`config.mk`:
```
export PLATFORM = ihp-sg13g2
export DESIGN_NAME = serial_receiver_circuit_flat
export DESIGN_NICKNAME = d
export VERILOG_FILES = /design/src/rtl/serial_receiver_circuit_if.sv /design/src/rtl/serial_receiver_circuit.sv /design/src/flat_wrapper.sv
export SDC_FILE = /design/constraint.sdc
export NUM_CORES = 1
export LEC_CHECK = 0
export ABC_AREA = 1
export BUFFER_PORTS_ARGS = -buffer_cell sg13g2_buf_4
export CAP_MARGIN = 40
export CORE_AREA = 22 22 85 88
export DETAILED_ROUTE_END_ITERATION = 7
export DIE_AREA = 0 0 107 110
export PLACE_DENSITY = 0.76
export RECOVER_POWER = 50
export SETUP_SLACK_MARGIN = 0.2
export SKIP_LAST_GASP = 1
export SYNTH_ARGS = -nofsm -noshare
export SYNTH_HDL_FRONTEND = slang
export SYNTH_SLANG_ARGS = --single-unit
```
`constraint.sdc`:
```
create_clock -name clk -period 1.5 [get_ports clk]
set_clock_uncertainty 0.1 [all_clocks]
set_input_delay 0.225 -clock clk [delete_from_list [all_inputs] [get_ports clk]]
set_output_delay 0.225 -clock clk [all_outputs]
set_load 0.005 [all_outputs]
```
`src/rtl/serial_receiver_circuit_if.sv`:
```
// serial_receiver_circuit_if: serial line input and parallel word handshake of the receiver
interface serial_receiver_circuit_if #(parameter int DATA_W = 8);
    logic serIn, serInValid, dataAck, dataValid, busy, frameErr, overrun, parErr;
    logic [DATA_W-1:0] dataOut;
    modport master (output serIn, serInValid, dataAck, input dataOut, dataValid, busy, frameErr, overrun, parErr);
    modport slave (input serIn, serInValid, dataAck, output dataOut, dataValid, busy, frameErr, overrun, parErr);
endinterface

```
`src/rtl/serial_receiver_circuit.sv`:
```
// serial_receiver_circuit: MSB-first serial-to-parallel receiver with gap abort and one-word holding register
// Define SER_RX_PARITY_EN to expect a trailing even-parity bit per frame.
module serial_receiver_circuit #(
    parameter int DATA_W = 8,
    parameter int GAP_MAX = 4
) (
    input logic clk,
    input logic rst,
    serial_receiver_circuit_if.slave s
);
    localparam int CW = $clog2(DATA_W + 1);
    localparam int GW = $clog2(GAP_MAX + 1);
`ifdef SER_RX_PARITY_EN
    typedef enum logic [1:0] {IDLE, RECV, PAR} state_t;
`else
    typedef enum logic [1:0] {IDLE, RECV} state_t;
`endif
    state_t state, state_n;
    logic [DATA_W-1:0] sh, sh_n, word, data_q;
    logic [CW-1:0] cnt, cnt_n;
    logic [GW-1:0] gap, gap_n;
    logic commit, abort, load, valid_q, ferr_q, ovr_q;
`ifdef SER_RX_PARITY_EN
    logic perr, perr_q;
`endif
    always_comb begin
        state_n = state;
        sh_n = sh;
        cnt_n = cnt;
        gap_n = gap;
        commit = 1'b0;
        abort = 1'b0;
`ifdef SER_RX_PARITY_EN
        perr = 1'b0;
`endif
        word = {sh[DATA_W-2:0], s.serIn};
        if (state == IDLE) begin
            if (s.serInValid) begin
                sh_n = {{(DATA_W-1){1'b0}}, s.serIn};
                cnt_n = CW'(1);
                gap_n = '0;
                state_n = RECV;
            end
        end else if (!s.serInValid) begin
            gap_n = gap + 1'b1;
            if (gap_n == GW'(GAP_MAX)) begin
                abort = 1'b1;
                state_n = IDLE;
                cnt_n = '0;
                gap_n = '0;
            end
        end else begin
            gap_n = '0;
`ifdef SER_RX_PARITY_EN
            if (state == PAR) begin
                word = sh;
                perr = ^{sh, s.serIn};
                commit = ~perr;
                state_n = IDLE;
                cnt_n = '0;
            end else begin
                sh_n = word;
                cnt_n = cnt + 1'b1;
                if (cnt == CW'(DATA_W - 1)) state_n = PAR;
            end
`else
            sh_n = word;
            cnt_n = cnt + 1'b1;
            if (cnt == CW'(DATA_W - 1)) begin
                commit = 1'b1;
                state_n = IDLE;
                cnt_n = '0;
            end
`endif
        end
    end
    // a completed word lands only if the holding register is free or being emptied this cycle
    assign load = commit && (!valid_q || s.dataAck);
    always_ff @(posedge clk or posedge rst) begin
        if (rst) begin
            state <= IDLE;
            sh <= '0;
            cnt <= '0;
            gap <= '0;
            data_q <= '0;
            valid_q <= 1'b0;
            ferr_q <= 1'b0;
            ovr_q <= 1'b0;
        end else begin
            state <= state_n;
            sh <= sh_n;
            cnt <= cnt_n;
            gap <= gap_n;
            ferr_q <= abort;
            ovr_q <= commit && valid_q && !s.dataAck;
            if (load) data_q <= word;
            valid_q <= load || (valid_q && !s.dataAck);
        end
    end
`ifdef SER_RX_PARITY_EN
    always_ff @(posedge clk or posedge rst) begin
        if (rst) perr_q <= 1'b0;
        else perr_q <= perr;
    end
    assign s.parErr = perr_q;
`else
    assign s.parErr = 1'b0;
`endif
    assign s.dataOut = data_q;
    assign s.dataValid = valid_q;
    assign s.busy = state != IDLE;
    assign s.frameErr = ferr_q;
    assign s.overrun = ovr_q;
endmodule

```
`src/flat_wrapper.sv`:
```
// flat-port wrapper written by rule: the top's interface ports become plain ports
module serial_receiver_circuit_flat 
#(
    parameter int DATA_W = 8,
    parameter int GAP_MAX = 4
)
  (clk, rst, s_serIn, s_serInValid, s_dataAck, s_dataOut, s_dataValid, s_busy, s_frameErr, s_overrun, s_parErr);
  serial_receiver_circuit_if #(.DATA_W(DATA_W)) s_i ();
  input logic clk;
  input logic rst;
  input wire logic [$bits(s_i.serIn)-1:0] s_serIn;
  input wire logic [$bits(s_i.serInValid)-1:0] s_serInValid;
  input wire logic [$bits(s_i.dataAck)-1:0] s_dataAck;
  output wire logic [$bits(s_i.dataOut)-1:0] s_dataOut;
  output wire logic [$bits(s_i.dataValid)-1:0] s_dataValid;
  output wire logic [$bits(s_i.busy)-1:0] s_busy;
  output wire logic [$bits(s_i.frameErr)-1:0] s_frameErr;
  output wire logic [$bits(s_i.overrun)-1:0] s_overrun;
  output wire logic [$bits(s_i.parErr)-1:0] s_parErr;
  assign s_i.serIn = s_serIn;
  assign s_i.serInValid = s_serInValid;
  assign s_i.dataAck = s_dataAck;
  assign s_dataOut = s_i.dataOut;
  assign s_dataValid = s_i.dataValid;
  assign s_busy = s_i.busy;
  assign s_frameErr = s_i.frameErr;
  assign s_overrun = s_i.overrun;
  assign s_parErr = s_i.parErr;
  serial_receiver_circuit #(.DATA_W(DATA_W), .GAP_MAX(GAP_MAX)) u_core (.clk(clk), .rst(rst), .s(s_i));
endmodule
```
==> impl_metrics.env, run 1 <==
export IMPL_slew_headroom=0.868
export IMPL_overflow=0
export IMPL_vias=820
export IMPL_crit_path_end_kind="register"
export IMPL_row_count=17
export IMPL_first_iter_violations=70
export IMPL_stdcell_area_um2=2300
export IMPL_die_area_um2=11800
export IMPL_synth_seq_cells=26
export IMPL_setup_tns_final_ns=0
export IMPL_max_freq_mhz=869
export IMPL_clkLatencyLatePin_ns=0.20
export IMPL_outcome="finished, final reports clean"
export IMPL_crit_type="reg -> reg"
export IMPL_min_period_over_period=0.767
export IMPL_antenna_found_initial=0
export IMPL_tapCellCount=0
export IMPL_viasPerCell=5.69
export IMPL_p_sw_frac=0.210
export IMPL_peakVddDrop_uv=8180
export IMPL_p_int_w=0.00146
export IMPL_cts_tree="done"
export IMPL_fin_crit_ns=1.15
export IMPL_drive_above_1_share=0.153
export IMPL_die_h_um=110
export IMPL_start_util=0.502
export IMPL_pwr_share_comb=0.179
export IMPL_root_buffer="buf_2"
export IMPL_hp_class="in -> reg"
export IMPL_finalHoldViolations=0
export IMPL_clock_path_buffers=2
export IMPL_synthCells=119
export IMPL_p_seq_frac=0.709
export IMPL_dpl_instance_area_um2=2250
export IMPL_cap_violations=0
export IMPL_postCtsResizedCells=0
export IMPL_syn_num_nets=124
export IMPL_drv_fanout=0
export IMPL_slew_violations=0
export IMPL_crit_arrival_ns=1.14
export IMPL_final_setup_viol_count=0
export IMPL_final_antenna_net_count=0
export IMPL_die_w_um=107
export IMPL_yosys_warnings=1
export IMPL_routedWlPerCell_um=21.2
export IMPL_first_pass_iters=4
export IMPL_track_usage=0.0400
export IMPL_ctsHoldBuffers=0
export IMPL_grt_pass1_wl_um=5060
export IMPL_powerDensity_nw_per_um2=803
export IMPL_worstMarginPinSlew_ns=0.331
export IMPL_hold_ws_ns=0.0795
export IMPL_htree_levels=2
export IMPL_syn_to_final_growth_pct=13.4
export IMPL_synth_seq_area_share=0.628
export IMPL_postSynthAreaPerCell_um2=17.0
export IMPL_post_cts_setup_buffer_count=0
export IMPL_drc=0
export IMPL_dp_hpwl_um=2300
export IMPL_antenna_cells=0
export IMPL_crit_required_ns=1.49
export IMPL_power_leakage_nw=122
export IMPL_port_buffers=16
export IMPL_clk_pin_slew_ns=0.07
export IMPL_layout_nets=149
export IMPL_core_area_um2=4040
export IMPL_grt_start_max_net_pins=9
export IMPL_power_switching_w=0.000388
export IMPL_clkPwrFrac=0.112
export IMPL_grt_pass1_vias=852
export IMPL_cts_sinks=26
export IMPL_rsz0062_at_grt="no"
export IMPL_start_kind="register"
export IMPL_cts_buffers=5
export IMPL_ios=18
export IMPL_synth_area_um2=2030
export IMPL_power_w=0.00185
export IMPL_cp_max_fo=8
export IMPL_route_final_wire_length_um=3050
export IMPL_place_gp_congestion=0.485
export IMPL_synth_distinct_cells=17
==> power groups by stage <==
stage / sequential, W / clock [W] / combinational, W
final: 0.00131 / 0.000206 / 0.000331
after global routing: 0.00133 / 0.000236 / 0.000380
after CTS: 0.00131 / 0.000217 / 0.000339
after detailed placement: 0.00133 / 0 / 0.000332
after global placement: 0.00132 / 0 / 0.000332
after floorplan: 0.00130 / 0 / 0.000180
==> cells in the mapped netlist <==
cell type	number	share of area
nor3_1	2	0.0090
tielo	1	0.0036
nor2_2	1	0.0054
nand2b_1	4	0.018
nand3_1	13	0.058
buf_8	1	0.012
nand2_2	2	0.011
inv_1	12	0.032
nor2b_1	1	0.0045
nor2_1	4	0.014
and3_1	1	0.0063
dfrbpq_1	26	0.63
buf_1	2	0.0072
buf_4	1	0.0072
a21oi_1	5	0.022
o21ai_1	8	0.036
nand2_1	35	0.13
==> critical path: stages, from the launching register on <==
cell,delay (ns)
dfrbpq_1,0.29
nand2_2,0.13
nor2_1,0.08
nand3_1,0.29
nand2_1,0.09
nand2_1,0.06
==> path summary, 6_finish.rpt <==
path                                startpoint             endpoint  slack, ns  depth (start not counted)
max in group asynchronous                  rst        u_core.gap[1]       0.65                          3
max reg2reg                    u_core.state[0]  u_core.s.dataOut[3]       0.35                          5
max                            u_core.state[0]  u_core.s.dataOut[3]       0.35                          5
min reg2reg                u_core.s.dataOut[0]  u_core.s.dataOut[0]       0.20                          2
min                                    s_serIn         u_core.sh[0]       0.08                          3
min in group asynchronous                  rst        u_core.gap[0]       0.34                          2
==> registers in the layout (all words and copies together), names as in the netlist <==
name	cells
u_core.cnt	4
u_core.gap	3
u_core.s.dataOut	8
u_core.s.dataValid	1
u_core.s.frameErr	1
u_core.s.overrun	1
u_core.sh	7
u_core.state	1
==> final cells by class <==
type	instances	area, µm²
fill	214	1740
sequential	26	1270
multi-input combinational	76	628
timing repair buffer	22	269
inverter	12	65.3
clock buffer	5	45.4
clock inverter	2	10.9
tie	1	7.26
==> layer usage <==
layer | wire, µm | part of all wire | GRT usage
Metal5 | 0 | 0 | 0
Metal4 | 210 | 0.069 | 0.00204
Metal2 | 1460 | 0.48 | 0.100
Metal3 | 1380 | 0.45 | 0.0618
==> metrics by stage <==
stage / utilization / setup WS, ns / instances
floorplan: - / 0.520 / 119
global placement: 0.557 / 0.427 / 137
detailed placement: 0.557 / 0.363 / 137
CTS: 0.571 / 0.347 / 144
global route: 0.569 / 0.233 / 144
finish: 0.569 / 0.350 / 144
==> cell families (layout without fill, tap and decap cells) <==
family,count (synthesis),in the layout,synth area share
AOI/OAI and AO/OA,13,13,0.0582
buffers and inverters,16,41,0.0582
DFF,26,26,0.628
other,1,1,0.00358
and+or+nand+nor,63,63,0.252
==> placed cells by master (no fill, tap or decap) <==
cell and instances:
o21ai_1 8, tielo 1, a21oi_1 5, nand2b_1 4, nor3_1 2, buf_1 7
nand3_1 13, nor2_1 4, dlygate4sd2_1 1, nor2_2 1, and3_1 1, nor2b_1 1
inv_1 14, nand2_1 35, nand2_2 2, dfrbpq_1 26, buf_2 5, buf_4 14
Power figures use the tool's default switching activity.
==> run 2, diff against run 1 <==
Settings changed: CORE_AREA 22 22 85 88 to unset, CORE_MARGIN set to 22, CORE_UTILIZATION set to 49, DIE_AREA 0 0 107 110 to unset, PLACE_DENSITY 0.76 to 0.75.
Clock period 1.5 ns to 1 ns, I/O delays scaled along.
==> run 2 against run 1 <==
First-iteration DRC count rose by 2.9%. Final cell count is 17% higher. Highest routed layer unchanged. Sequential share of layout area decreased by 9.0 points. Maximum frequency increased by 21%. Largest cell class unchanged. Die area decreased by 0.33%. Wire length grew 33%.
==> impl_metrics.env, run 2 (synthesis results as in run 1) <==
export IMPL_cts_sinks=26
export IMPL_core_area_um2=3860
export IMPL_max_freq_mhz=1050
export IMPL_hold_ws_ns=0.0209
export IMPL_crit_arrival_ns=0.94
export IMPL_path_cells="nand3_1, nor2_2, buf_8, nand3_1, nand2_1"
export IMPL_row_count=16
export IMPL_critPathTopFamily="simple AND/OR/NAND/NOR gates"
export IMPL_cap_violations=0
export IMPL_crit_type="reg -> reg"
export IMPL_route_final_wire_length_um=4060
export IMPL_stdcell_area_um2=2770
export IMPL_overflow=0
export IMPL_htree_levels=2
export IMPL_die_h_um=108
export IMPL_start_kind="register"
export IMPL_grt_start_max_net_pins=9
export IMPL_power_leakage_nw=90.1
export IMPL_crit_required_ns=0.99
export IMPL_routedWlPerCell_um=24.2
export IMPL_rr_startpoint="u_core.cnt[2]"
export IMPL_cp_max_fo=8
export IMPL_drive_above_1_share=0.357
export IMPL_drv_fanout=0
export IMPL_grt_pass1_wl_um=6130
export IMPL_first_pass_iters=4
export IMPL_final_fill_count=174
export IMPL_finalHoldViolations=0
export IMPL_endpoint="u_core.s.dataOut[0]"
export IMPL_clock_path_buffers=2
export IMPL_p_seq_frac=0.611
export IMPL_r2r_end="u_core.s.dataOut[0]"
export IMPL_reg2reg_depth=5
export IMPL_antenna_cells=0
export IMPL_hold_path_depth=3
export IMPL_die_area_um2=11700
export IMPL_clk_pin_slew_ns=0.08
export IMPL_largest_register_ffs=8
export IMPL_viasPerCell=5.81
export IMPL_crit_path_end_kind="register"
export IMPL_p_int_w=0.00250
export IMPL_hp_class="in -> reg"
export IMPL_first_iter_violations=72
export IMPL_power_switching_w=0.000759
export IMPL_clkPwrFrac=0.103
export IMPL_dpl_instance_area_um2=2280
export IMPL_p_sw_frac=0.233
export IMPL_grt_pass1_vias=1010
export IMPL_die_w_um=108
export IMPL_vias=976
export IMPL_pwr_share_comb=0.286
export IMPL_syn_to_final_growth_pct=36.9
export IMPL_cp_depth=5
export IMPL_worst_path_buf_inv=1
export IMPL_start_util=0.525
export IMPL_crit_path_top_delay_cell="dfrbpq_2"
export IMPL_slowest_delay_ns=0.23
export IMPL_outcome="finished, final reports clean"
export IMPL_ios=18
export IMPL_dp_hpwl_um=2570
export IMPL_slew_violations=0
export IMPL_slew_headroom=0.909
export IMPL_layout_nets=172
export IMPL_tapCellCount=0
export IMPL_final_common_cell="nand2_1"
export IMPL_min_period_over_period=0.950
export IMPL_cts_tree="done"
export IMPL_reg2reg_slack_ns=0.05
export IMPL_port_buffers=16
export IMPL_peakVddDrop_uv=7340
export IMPL_track_usage=0.0477
export IMPL_antenna_found_initial=0
export IMPL_drc=0
export IMPL_final_cell_mix="28 x nand2_1, 19 x dfrbpq_1, 16 x buf_1"
export IMPL_root_buffer="buf_2"
export IMPL_worstSetupStartpoint="u_core.cnt[2]"
export IMPL_worstMarginPinSlew_ns=0.228
export IMPL_cts_buffers=5
export IMPL_final_antenna_net_count=0
export IMPL_clkLatencyLatePin_ns=0.21
export IMPL_cp_common_cell="nand3_1"
export IMPL_powerDensity_nw_per_um2=1180
export IMPL_fin_crit_ns=0.950
export IMPL_place_gp_congestion=0.490
export IMPL_rsz0062_at_grt="yes"
export IMPL_final_setup_viol_count=0
-- run 2: cell count changes in the layout (fill, tap and decap cells not counted), sizes merged --
cell / previous run / this run
buf: 26 / 47
dlygate4sd2: 1 / 3
dlygate4sd3: 0 / 1
-- run 2: worst min path at each step --
stage | startpoint | end
after floorplan | s_serIn | u_core.s.dataOut[0]
after global placement | u_core.s.dataOut[6] | u_core.s.dataOut[6]
after detailed placement | u_core.s.dataOut[7] | u_core.s.dataOut[7]
after CTS | s_serInValid | u_core.sh[2]
after global routing | s_serIn | u_core.sh[0]
final | s_serIn | u_core.sh[0]
-- run 2: stage by stage --
stage	total power (W)	setup TNS (ns)	util	cells	setup slack [ns]
finish	0.00326	0	0.719	168	0.0501
global route	0.00341	-0.0260	0.719	168	-0.0260
CTS	0.00295	0	0.651	160	0.117
detailed placement	0.00253	0	0.591	138	0.0542
global placement	0.00250	0	0.591	138	0.112
floorplan	0.00224	0	-	119	0.179
-- run 2: layout make-up --
cell class	instances	area, µm²	share of cell area
flip-flops and latches	26	1290	0.464
multi-input cells	76	695	0.250
repair buffers	45	639	0.230
inverters	12	83.5	0.0301
clock buffers	6	52.6	0.0190
clock inverters	2	10.9	0.00392
tie cells	1	7.26	0.00262
-- run 2: repair_timing --
action	CTS	global route
hold buffers	0	1
setup buffers	14	7
gates resized for setup	16	33
endpoints found under the hold margin	0	2
pin swaps	15	8
endpoints found under the setup margin	18	33
-- run 2: power by group through the flow --
| stage | combinational [W] | clock [W] | sequential (W) |
|---|---|---|---|
| after floorplan | 0.000273 | 0 | 0.00197 |
| after global placement | 0.000504 | 0 | 0.00199 |
| after detailed placement | 0.000523 | 0 | 0.00201 |
| after CTS | 0.000648 | 0.000342 | 0.00196 |
| after global routing | 0.00102 | 0.000382 | 0.00201 |
| final | 0.000933 | 0.000336 | 0.00199 |
-- run 2: layer usage --
metal	routed length [µm]	global-route usage	vias to the layer above
Metal1	-	-	495
Metal2	2170	0.129	449
Metal3	1670	0.0656	32
Metal4	220	0.00562	0
Metal5	0	0	-
-- run 2: tightest hold or removal path: stages --
cell	delay, ns
buf_4	0.06
nand2_1	0.04
o21ai_1	0.05
